**config.mk**
```make
export PLATFORM = asap7
export DESIGN_NAME = command_decoder
export DESIGN_NICKNAME = d
export VERILOG_FILES = /design/src/rtl/command_decoder.sv
export SDC_FILE = /design/constraint.sdc
export NUM_CORES = 1
export LEC_CHECK = 0
export BUFFER_PORTS_ARGS = -buffer_cell BUFx2_ASAP7_75t_R
export CORE_UTILIZATION = 45
export CORNER = BC
export DETAILED_ROUTE_END_ITERATION = 6
export MAX_ROUTING_LAYER = M5
export PLACE_DENSITY = 0.62
export SYNTH_ARGS = -nofsm -noshare
export SYNTH_HDL_FRONTEND = slang
export SYNTH_SLANG_ARGS = --single-unit
```
**constraint.sdc**
```tcl
# times in ps, capacitances in fF
create_clock -name clock -period 310 [get_ports clock]
set_input_delay 62 -clock clock [delete_from_list [all_inputs] [get_ports clock]]
set_output_delay 62 -clock clock [all_outputs]
set_load 0.5 [all_outputs]
```
**src/rtl/command_decoder.sv**
```systemverilog
// Host command byte assembler for the SUMP-style analyzer: turns a UART byte
// stream into 1-byte short or 5-byte long commands, with an inter-byte timeout.
module command_decoder #(
  parameter int TIMEOUT_CYCLES = 100000,
  parameter int CNT_WIDTH      = ($clog2(TIMEOUT_CYCLES + 1) < 1) ? 1 : $clog2(TIMEOUT_CYCLES + 1)
) (
  input  logic        clock,
  input  logic        reset,
  input  logic [7:0]  rx_data,
  input  logic        rx_valid,
  output logic [7:0]  opcode,
  output logic [31:0] command,
  output logic        cmd_recv_rx,
  output logic        cmd_long,
  output logic        timeout_err,
  output logic        busy
);

  typedef enum logic {
    S_IDLE = 1'b0,
    S_ARGS = 1'b1
  } state_t;

  localparam bit                   TIMEOUT_EN = (TIMEOUT_CYCLES > 0);
  localparam logic [CNT_WIDTH-1:0] TIMER_LAST =
    (TIMEOUT_CYCLES > 0) ? CNT_WIDTH'(TIMEOUT_CYCLES - 1) : '0;

  state_t                r_state;
  state_t                w_next_state;
  logic [7:0]            r_hold_op;
  logic [23:0]           r_arg;
  logic [1:0]            r_byte_cnt;
  logic [CNT_WIDTH-1:0]  r_timer;
  logic [7:0]            r_opcode;
  logic [31:0]           r_command;
  logic                  r_cmd_recv;
  logic                  r_cmd_long;
  logic                  r_timeout_err;

  logic w_short;
  logic w_start_long;
  logic w_arg_byte;
  logic w_complete;
  logic w_expire;

  // NOTE: every signal driven here gets a default first so no path infers a latch.
  always_comb begin
    w_next_state = r_state;
    w_short      = 1'b0;
    w_start_long = 1'b0;
    w_arg_byte   = 1'b0;
    w_complete   = 1'b0;
    w_expire     = 1'b0;
    case (r_state)
      S_IDLE: begin
        if (rx_valid) begin
          if (rx_data[7]) begin
            w_start_long = 1'b1;
            w_next_state = S_ARGS;
          end else begin
            w_short = 1'b1;
          end
        end
      end
      S_ARGS: begin
        // An arriving byte beats an expiring timer on the same cycle.
        if (rx_valid) begin
          w_arg_byte = 1'b1;
          if (r_byte_cnt == 2'd3) begin
            w_complete   = 1'b1;
            w_next_state = S_IDLE;
          end
        end else if (TIMEOUT_EN && (r_timer == TIMER_LAST)) begin
          w_expire     = 1'b1;
          w_next_state = S_IDLE;
        end
      end
      default: w_next_state = S_IDLE;
    endcase
  end

  // NOTE: sequential state uses non-blocking assignments so all flops update together.
  always_ff @(posedge clock) begin
    if (reset) r_state <= S_IDLE;
    else       r_state <= w_next_state;
  end

  always_ff @(posedge clock) begin
    if (reset) begin
      r_hold_op     <= '0;
      r_arg         <= '0;
      r_byte_cnt    <= '0;
      r_timer       <= '0;
      r_opcode      <= '0;
      r_command     <= '0;
      r_cmd_recv    <= 1'b0;
      r_cmd_long    <= 1'b0;
      r_timeout_err <= 1'b0;
    end else begin
      r_cmd_recv    <= w_short | w_complete;
      r_timeout_err <= w_expire;

      if (w_short) begin
        r_opcode   <= rx_data;
        r_command  <= '0;
        r_cmd_long <= 1'b0;
      end else if (w_complete) begin
        r_opcode   <= r_hold_op;
        r_command  <= {rx_data, r_arg};
        r_cmd_long <= 1'b1;
      end

      if (w_start_long) begin
        r_hold_op  <= rx_data;
        r_arg      <= '0;
        r_byte_cnt <= '0;
        r_timer    <= '0;
      end else if (w_arg_byte) begin
        // The fourth byte goes straight into the output, so only three are held.
        case (r_byte_cnt)
          2'd0:    r_arg[7:0]   <= rx_data;
          2'd1:    r_arg[15:8]  <= rx_data;
          2'd2:    r_arg[23:16] <= rx_data;
          default: r_arg        <= r_arg;
        endcase
        r_byte_cnt <= r_byte_cnt + 2'd1;
        r_timer    <= '0;
      end else if ((r_state == S_ARGS) && TIMEOUT_EN && !w_expire) begin
        r_timer <= r_timer + CNT_WIDTH'(1);
      end
    end
  end

  assign opcode      = r_opcode;
  assign command     = r_command;
  assign cmd_recv_rx = r_cmd_recv;
  assign cmd_long    = r_cmd_long;
  assign timeout_err = r_timeout_err;
  assign busy        = (r_state == S_ARGS);

endmodule

```
==> results of run 1 <==
## synthesized netlist by cell type, types with 2 or more instances
cell type,number,area [sq um]
DFFHQNx1,95,27.70
NAND2x1,60,5.249
BUFx3,2,0.1750
OA21x2,10,1.021
OR4x1,3,0.3062
INVx1,79,3.455
OA211x2,66,7.698
AND4x1,2,0.2041
AND3x1,16,1.400
AO31x2,2,0.4666
AND2x2,4,0.3499
OA22x2,7,1.021
OR2x2,7,0.6124
XOR2x2,2,0.3208
OR3x1,8,0.6998
AO21x1,17,1.487
NOR2x1,12,1.050
BUFx2,23,1.677
OAI21x1,6,0.6998
AOI21x1,4,0.4666
## layout make-up
cell class / instances / area share [%]
inverter: 80 / 5.469
clock buffer: 14 / 3.835
clock inverter: 1 / 0.1588
tap: 82 / 3.721
multi-input combinational: 231 / 36.94
sequential: 95 / 43.11
timing repair buffer: 58 / 6.762
## state kept, by name, summed over array words and instances, names as in the netlist
signal and count:
r_timer 17, r_arg 24, opcode 8, r_byte_cnt 2, r_hold_op 8, busy 1, timeout_err 1, cmd_long 1
cmd_recv_rx 1, command 32
## layer usage
metal	global-route usage (%)	up-vias	part of all wire, %	routed length [microns]
M7	-	-	0	0
M6	-	0	0	0
M5	2.424	0	2.8	27
M4	2.631	36	8.3	81
M3	12.84	152	45	440
M2	16.70	1919	44	431
M1	-	1509	-	-
## power by group
part | switching (mW) | leakage (nW) | internal, mW | total (mW)
registers | 0.00574 | 15.6 | 0.469 | 0.475
logic | 0.0304 | 22.9 | 0.0225 | 0.0529
clock network | 0.159 | 2.31 | 0.216 | 0.375
## cells by family after synthesis
| kind of cell | Yosys count | synth area share [%] |
|---|---|---|
| DFF | 95 | 48.68 |
| and+or+nand+nor | 117 | 18.52 |
| AOI/OAI and AO/OA | 112 | 22.60 |
| buffers and inverters | 106 | 9.634 |
| xor gates and xnor gates | 2 | 0.5637 |
## how the worst max path moves through the flow
stage	startpoint	endpoint	slack (ps)	cells after the start
6_report	r_timer[1]	r_timer[16]	80	5
5_1_grt	r_timer[1]	r_timer[16]	75	5
4_1_cts	r_timer[1]	r_timer[16]	80	5
3_5_place_dp	rx_valid	opcode[2]	69	7
3_3_place_gp	rx_valid	opcode[2]	71	7
2_1_floorplan	r_timer[1]	r_timer[16]	85	5
==> flow_metrics.env, run 1 <==
export IMPL_status="finished clean"
export IMPL_avgSynthCellArea_sq_um=0.1317
export IMPL_numPortBuffers=54
export IMPL_fillCellCount=668
export IMPL_async_reset_ff_share_pct=0
export IMPL_dp_slack_ps=68.64
export IMPL_die_y_microns=13.25
export IMPL_end_kind="register"
export IMPL_setup_violations=0
export IMPL_synth_main_ff_cell="DFFHQNx1"
export IMPL_final_common_cell="DFFHQNx1"
export IMPL_final_cell_area_sq_um=64.25
export IMPL_grt_max_degree=44
export IMPL_core_area_sq_um=123.7
export IMPL_syn_nets=443
export IMPL_fin_util_pct=51.93
export IMPL_drc=0
export IMPL_hold_buffers=0
export IMPL_r2r_start="r_timer[1]"
export IMPL_path_class="reg -> reg"
export IMPL_arrival_ps=273
export IMPL_drive_above_1_share_pct=36.53
export IMPL_ios=55
export IMPL_start_util_pct=45.99
export IMPL_nNetsFinal=486
export IMPL_drt_iter0_drc=138
export IMPL_min_from="reset"
export IMPL_drv_slew=0
export IMPL_grt_pass1_vias=3458
export IMPL_min_path_type="in -> reg"
export IMPL_clk_pin_slew_ps=21
export IMPL_fin_total_pwr_mw=0.9021
export IMPL_cts_sinks=95
export IMPL_grt_usage_pct=9.146
export IMPL_place_area_sq_um=61.69
export IMPL_startpoint_type="register"
export IMPL_reg2reg_to="r_timer[16]"
export IMPL_wl_per_cell_microns=1.747
export IMPL_clock_path_buffers=2
export IMPL_layout_common_cells="95 x DFFHQNx1, 79 x INVx1, 66 x OA211x2"
export IMPL_detail_route_vias_per_cell=6.446
export IMPL_critPathRequiredTime_ps=353
export IMPL_worstPathCellList="OR5x2, OR4x1, OR5x1, XOR2x2, AND2x4"
export IMPL_insertion_delay_ps=48
export IMPL_grt_overflow=0
export IMPL_vias=3616
export IMPL_total_leakage_power_nw=40.79
export IMPL_relSlewSlack_pct=68.60
export IMPL_crit_slowest_cell="DFFHQNx1"
export IMPL_drv_cap=0
export IMPL_gp_congestion=0.5447
export IMPL_ant_nets=0
export IMPL_fmax_mhz=4341
export IMPL_min_period_ps=230.4
export IMPL_finalHoldWorstSlack_ps=31.48
export IMPL_ctsHtreeMaxLevel=3
export IMPL_worstHoldPathCells=2
export IMPL_routed_wl_microns=980
export IMPL_hpwl_microns=665.2
export IMPL_drtPass1Iterations=3
export IMPL_cts_setup_buffers=0
export IMPL_cts_resized=0
export IMPL_register_area_sq_um=27.70
export IMPL_worstMarginPinSlew_ps=100.5
export IMPL_dp_cells=546
export IMPL_die_area_sq_um=175.4
export IMPL_fin_ws_ps=79.64
export IMPL_ys_seq_elements=95
export IMPL_crit_buf_inv=0
export IMPL_stdcell_count=561
export IMPL_synth_cell_types=27
export IMPL_rows=41
export IMPL_grt_pass1_wl_microns=1605
export IMPL_p_per_area_nw_per_um2=14040
export IMPL_fin_setup_tns_ps=0
export IMPL_yosys_warnings=1
export IMPL_cts_tree="built"
export IMPL_ys_seq_area_share_pct=48.68
export IMPL_reg2reg_depth=5
export IMPL_rsz0062_at_grt="false"
export IMPL_cp_top_family="simple AND/OR/NAND/NOR gates"
export IMPL_syn_area_sq_um=56.91
export IMPL_cts_buffers_inserted=9
export IMPL_antenna_cells=0
export IMPL_hold_violations=0
export IMPL_finClkSkew_ps=2.929
export IMPL_path_max_fanout=6
export IMPL_min_to="r_hold_op[7]"
export IMPL_period_share_pct=74.31
export IMPL_cts_root_buf="BUFx4"
export IMPL_multi_input_area_sq_um=23.74
export IMPL_die_w_microns=13.25
export IMPL_r2r_slack_ps=80
export IMPL_cpPeakStageDelay_ps=53
export IMPL_max_vdd_ir_drop_v=0.006077
export IMPL_area_growth_syn_to_layout_pct=12.91
export IMPL_synthCells=432
Power figures use the tool's default switching activity.
==> inputs of run 2 (changes only) <==
--- a/config.mk
+++ b/config.mk
@@ -5,12 +5,13 @@
 export SDC_FILE = /design/constraint.sdc
 export NUM_CORES = 1
 export LEC_CHECK = 0
+export ABC_AREA = 1
 export BUFFER_PORTS_ARGS = -buffer_cell BUFx2_ASAP7_75t_R
 export CORE_UTILIZATION = 45
 export CORNER = BC
 export DETAILED_ROUTE_END_ITERATION = 6
 export MAX_ROUTING_LAYER = M5
-export PLACE_DENSITY = 0.62
+export PLACE_DENSITY = 0.64
 export SYNTH_ARGS = -nofsm -noshare
 export SYNTH_HDL_FRONTEND = slang
 export SYNTH_SLANG_ARGS = --single-unit
==> constraint.sdc (replaced) <==
# times in ps, capacitances in fF
create_clock -name clock -period 190 [get_ports clock]
set_input_delay 38 -clock clock [delete_from_list [all_inputs] [get_ports clock]]
set_output_delay 38 -clock clock [all_outputs]
set_load 0.5 [all_outputs]
==> run 2 against run 1 <==
  * Synthesized area increased by 13%
  * Power rose by 52%
  * Flip-flop and latch count is the same
  * Die area rose by 11%
  * Clock power grew 26%
  * Count of clock-buffer cells in the layout shrank 3
  * Hold slack got worse by 25 ps
  * Register-to-register slack got worse by 70 ps
==> flow_metrics.env, run 2 <==
export IMPL_fmax_mhz=5483
export IMPL_yosysMostFrequentCell="INVx1"
export IMPL_drive_above_1_share_pct=46.00
export IMPL_detail_route_vias_per_cell=6.177
export IMPL_clock_path_buffers=2
export IMPL_synth_cell_types=30
export IMPL_startpoint_type="register"
export IMPL_core_area_sq_um=137.9
export IMPL_ios=55
export IMPL_worstMarginPinSlew_ps=52.20
export IMPL_cp_top_family="buffers and inverters"
export IMPL_area_growth_syn_to_layout_pct=14.60
export IMPL_ys_seq_elements=95
export IMPL_drt_iter0_drc=64
export IMPL_drtPass1Iterations=2
export IMPL_hpwl_microns=807.1
export IMPL_total_leakage_power_nw=49.48
export IMPL_insertion_delay_ps=49
export IMPL_wl_per_cell_microns=1.624
export IMPL_setup_violations=0
export IMPL_p_per_area_nw_per_um2=18710
export IMPL_finClkSkew_ps=3.118
export IMPL_fin_setup_tns_ps=0
export IMPL_grt_usage_pct=9.421
export IMPL_synth_commonest_cells="100 x INVx1, 95 x DFFHQNx1, 95 x OA21x2"
export IMPL_nNetsFinal=594
export IMPL_routed_wl_microns=1093
export IMPL_synth_main_ff_cell="DFFHQNx1"
export IMPL_crit_buf_inv=3
export IMPL_critPathRequiredTime_ps=152
export IMPL_drc=0
export IMPL_relSlewSlack_pct=83.69
export IMPL_ant_nets=0
export IMPL_syn_area_sq_um=64.09
export IMPL_synthTopCellsByArea="DFFHQNx1 43%, OA21x2 15%, INVx1 6.8%"
export IMPL_largest_reg_flops=32
export IMPL_die_area_sq_um=194.2
export IMPL_rsz0062_at_grt="false"
export IMPL_rows=43
export IMPL_die_y_microns=13.93
export IMPL_fin_total_pwr_mw=1.375
export IMPL_vias=4157
export IMPL_avgSynthCellArea_sq_um=0.1262
export IMPL_final_common_cell="INVx1"
export IMPL_worstPathCellList="INVx2, BUFx3, BUFx2"
export IMPL_crit_slowest_cell="DFFHQNx2"
export IMPL_ys_seq_area_share_pct=43.22
export IMPL_grt_pass1_wl_microns=1802
export IMPL_yosys_warnings=1
export IMPL_numPortBuffers=54
export IMPL_max_vdd_ir_drop_v=0.004564
export IMPL_grt_max_degree=34
export IMPL_cts_root_buf="BUFx4"
export IMPL_grt_pass1_vias=4064
export IMPL_cts_sinks=95
export IMPL_synthCells=508
export IMPL_yosysTopAreaCellShare_pct=43.22
export IMPL_grt_overflow=0
export IMPL_async_reset_ff_share_pct=0
export IMPL_gp_congestion=0.5706
export IMPL_cts_tree="built"
export IMPL_drv_cap=0
export IMPL_cpPeakStageDelay_ps=46
export IMPL_fin_util_pct=53.26
export IMPL_antenna_cells=0
export IMPL_ctsHtreeMaxLevel=3
export IMPL_cts_buffers_inserted=9
export IMPL_min_period_ps=182.4
export IMPL_syn_nets=519
export IMPL_layout_common_cells="99 x INVx1, 95 x OA21x2, 94 x DFFHQNx1"
export IMPL_yosysTopAreaCell="DFFHQNx1"
export IMPL_finalHoldWorstSlack_ps=6.017
export IMPL_clk_pin_slew_ps=21
export IMPL_die_w_microns=13.93
export IMPL_period_share_pct=96.00
export IMPL_end_kind="primary output"
export IMPL_path_class="reg -> out"
export IMPL_min_path_type="in -> reg"
export IMPL_start_util_pct=46.47
export IMPL_arrival_ps=144
export IMPL_hold_violations=0
export IMPL_drv_slew=0
export IMPL_path_max_fanout=10
export IMPL_status="finished clean"
-- run 2: cell count changes in the layout (fill, tap and decap cells not counted), sizes merged, moves of 14 or more --
cell / delta
OA21: +85
OA211: -41
INV: +29
BUF: +26
NOR2: +24
AND2: +14
-- run 2: path summary, 6_finish.rpt --
path,depth (start not counted),slack [ps],end,start
hold / removal,2,6,command[30],rx_data[6]
setup reg to reg,6,10,r_arg[12],busy
setup / recovery,3,8,busy,busy
hold reg to reg,3,45,opcode[7],r_hold_op[7]
-- run 2: cell families after synthesis --
family / count (synthesis) / share of synthesized area, %
AND/OR/NAND/NOR: 125 / 19.40
XOR/XNOR: 2 / 0.5005
buffers and inverters: 129 / 10.69
AO/OA/AOI/OAI: 157 / 26.18
flip-flops: 95 / 43.22
-- run 2: repair_timing --
item	4_1_cts	5_1_grt
endpoints found under the setup margin	1	1
gates cloned	0	0
gates resized for setup	1	1
hold buffers	1	0
setup buffers	1	0
endpoints found under the hold margin	2	0
-- run 2: worst register-to-register path: stages (launching register included) --
cell	delay [ps]
DFFHQNx2	45
BUFx3	18
NOR2x1	19
NAND2x1	24
NOR2x2	29
NAND2x1	17
OA211x2	21
-- run 2: cell type report --
class                   instances  area [sq um]
fillers                       775         64.47
multi-input cells             284         29.54
flip-flops and latches         95         27.72
repair buffers                 87         7.159
inverters                     106         4.739
well taps                      86         2.508
clock buffers                  11         1.473
clock inverters                 4        0.3208
-- run 2: layer usage --
layer / up-vias / GRT usage (%) / wire length (microns)
M5: 0 / 3.360 / 48
M6: 0 / - / 0
M3: 148 / 14.27 / 529
M1: 1767 / - / -
M2: 2187 / 15.72 / 451
M7: - / - / 0
M4: 55 / 2.011 / 63
-- run 2: report_power, final --
group	internal (mW)	switching, mW	leakage (nW)
clock network	0.209	0.262	1.46
registers	0.765	0.00433	15.7
logic	0.0626	0.0722	32.3
total	1.04	0.339	49.5
-- run 2: stage by stage --
step,cells,cell area (sq um),setup slack [ps]
6_report,673,73.45,7.609
5_1_grt,673,73.45,1.202
4_1_cts,673,73.44,1.227
3_5_place_dp,656,71.47,2.178
3_3_place_gp,656,71.47,6.226
2_1_floorplan,508,64.09,2.174
==> inputs of run 3 (changes only) <==
--- a/config.mk
+++ b/config.mk
@@ -7,6 +7,7 @@
 export LEC_CHECK = 0
 export ABC_AREA = 1
 export BUFFER_PORTS_ARGS = -buffer_cell BUFx2_ASAP7_75t_R
+export CORE_ASPECT_RATIO = 0.75
 export CORE_UTILIZATION = 45
 export CORNER = BC
 export DETAILED_ROUTE_END_ITERATION = 6
==> run 3 against run 2 <==
  * Combinational power about the same
  * Design area down 0.65%
  * Highest routed layer unchanged
  * Critical path depth increased by 3
  * Non-clock buffer count shrank 1
  * Wire length fell by 2.4%
  * Via count grew 0.60%
  * Flip-flop and latch count unchanged
==> flow_metrics.env, run 3 (synthesis results as in run 2) <==
export IMPL_end_kind="register"
export IMPL_rsz0062_at_grt="false"
export IMPL_clkPwrFrac_pct=32.3
export IMPL_die_area_sq_um=194.6
export IMPL_fin_setup_tns_ps=0
export IMPL_rows=37
export IMPL_grt_pass1_wl_microns=1764
export IMPL_seq_power_share_pct=57.5
export IMPL_grt_overflow=0
export IMPL_setup_violations=0
export IMPL_cts_buffers_inserted=9
export IMPL_status="finished clean"
export IMPL_cp_top_family="flip-flops"
export IMPL_die_y_microns=12.34
export IMPL_critPathRequiredTime_ps=231
export IMPL_ctsHtreeMaxLevel=3
export IMPL_relSlewSlack_pct=75.24
export IMPL_start_util_pct=46.78
export IMPL_period_share_pct=96.00
export IMPL_cpPeakStageDelay_ps=48
export IMPL_drv_slew=0
export IMPL_arrival_ps=224
export IMPL_routed_wl_microns=1067
export IMPL_grt_pass1_vias=3918
export IMPL_final_common_cell="INVx1"
export IMPL_path_max_fanout=28
export IMPL_min_period_ps=182.4
export IMPL_path_class="reg -> reg"
export IMPL_sw_frac_of_total_pct=24.42
export IMPL_drt_iter0_drc=52
export IMPL_layout_common_cells="100 x INVx1, 95 x OA21x2, 94 x DFFHQNx1"
export IMPL_wl_per_cell_microns=1.614
export IMPL_largest_reg_flops=32
export IMPL_finClkSkew_ps=3.323
export IMPL_grt_max_degree=34
export IMPL_crit_slowest_cell="DFFHQNx1"
export IMPL_vias=4182
export IMPL_hold_violations=0
export IMPL_insertion_delay_ps=50
export IMPL_switchingPower_mw=0.3269
export IMPL_p_int_mw=1.012
export IMPL_clk_pin_slew_ps=20
export IMPL_nNetsFinal=593
export IMPL_drtPass1Iterations=3
export IMPL_worstPathCellList="INVx2, AND3x2, AND2x4, INVx2, OA21x2, OA21x2"
export IMPL_p_per_area_nw_per_um2=18350
export IMPL_clock_path_buffers=2
export IMPL_fin_util_pct=53.26
export IMPL_startpoint_type="register"
export IMPL_numPortBuffers=54
export IMPL_drc=0
export IMPL_cts_tree="built"
export IMPL_finalHoldWorstSlack_ps=6.360
export IMPL_die_w_microns=15.78
export IMPL_fmax_mhz=5482
export IMPL_area_growth_syn_to_layout_pct=13.85
export IMPL_worstMarginPinSlew_ps=79.22
export IMPL_cts_root_buf="BUFx4"
export IMPL_total_leakage_power_nw=49.20
export IMPL_gp_congestion=0.5661
export IMPL_hpwl_microns=801.6
export IMPL_ant_nets=0
export IMPL_antenna_cells=0
export IMPL_max_vdd_ir_drop_v=0.004645
export IMPL_core_area_sq_um=137.0
export IMPL_crit_buf_inv=2
export IMPL_drv_cap=0
export IMPL_min_path_type="in -> reg"
export IMPL_detail_route_vias_per_cell=6.327
export IMPL_cts_sinks=95
export IMPL_p_comb_share_pct=10.2
export IMPL_ios=55
export IMPL_drive_above_1_share_pct=45.83
export IMPL_grt_usage_pct=9.075
==> run 3: cell type report <==
cell class | instances | area (sq um)
Timing Repair Buffer | 86 | 7.188
Clock buffer | 15 | 1.531
Inverter | 106 | 4.724
Fill cell | 715 | 64.05
Sequential cell | 95 | 27.72
Tap cell | 74 | 2.158
Multi-Input combinational cell | 284 | 29.54
Clock inverter | 1 | 0.1166
==> run 3: metrics by stage <==
stage / setup slack (ps) / cells / total power, mW / cell area [sq um]
floorplan: 2.174 / 508 / 0.9050 / 64.09
CTS: 5.711 / 661 / 1.347 / 72.91
detailed placement: 3.628 / 643 / 0.9348 / 71.09
global route: 1.447 / 661 / 1.372 / 72.97
finish: 7.592 / 661 / 1.339 / 72.97
global placement: 6.220 / 643 / 0.9341 / 71.09
==> run 3: power groups by stage <==
stage | Combinational [mW] | Clock [mW] | Sequential [mW]
CTS | 0.137 | 0.440 | 0.769
global route | 0.144 | 0.459 | 0.769
detailed placement | 0.135 | 0 | 0.800
global placement | 0.134 | 0 | 0.800
finish | 0.137 | 0.432 | 0.769
floorplan | 0.106 | 0 | 0.799
==> run 3: path summary, 6_finish.rpt <==
check,slack [ps],to,cells past startpoint,from
worst max-delay path,8,command[16],6,r_byte_cnt[1]
worst min-delay path,6,command[27],2,rx_data[3]
worst max register to register,8,command[16],6,r_byte_cnt[1]
worst min register to register,45,opcode[7],3,r_hold_op[7]
==> run 3: worst reg2reg max path: stages (launching register included) <==
cell      delay, ps
DFFHQNx1         48
INVx2            13
AND3x2           17
AND2x4           15
INVx2            26
OA21x2           41
OA21x2           16
==> run 3: repair_timing <==
item                                    4_1_cts  5_1_grt
endpoints found under the hold margin         2        0
pin swaps                                     0        0
gates resized for setup                       1        1
hold buffers                                  1        0
setup buffers                                 1        0
gates cloned                                  0        0
endpoints found under the setup margin        1        1
==> run 3: routing by layer <==
layer	up-vias	wire length (microns)	track usage [%]
M1	1766	-	-
M2	2235	484	16.36
M3	138	476	12.81
M4	43	73	3.096
M5	0	33	1.972
M6	0	0	-
M7	-	0	-
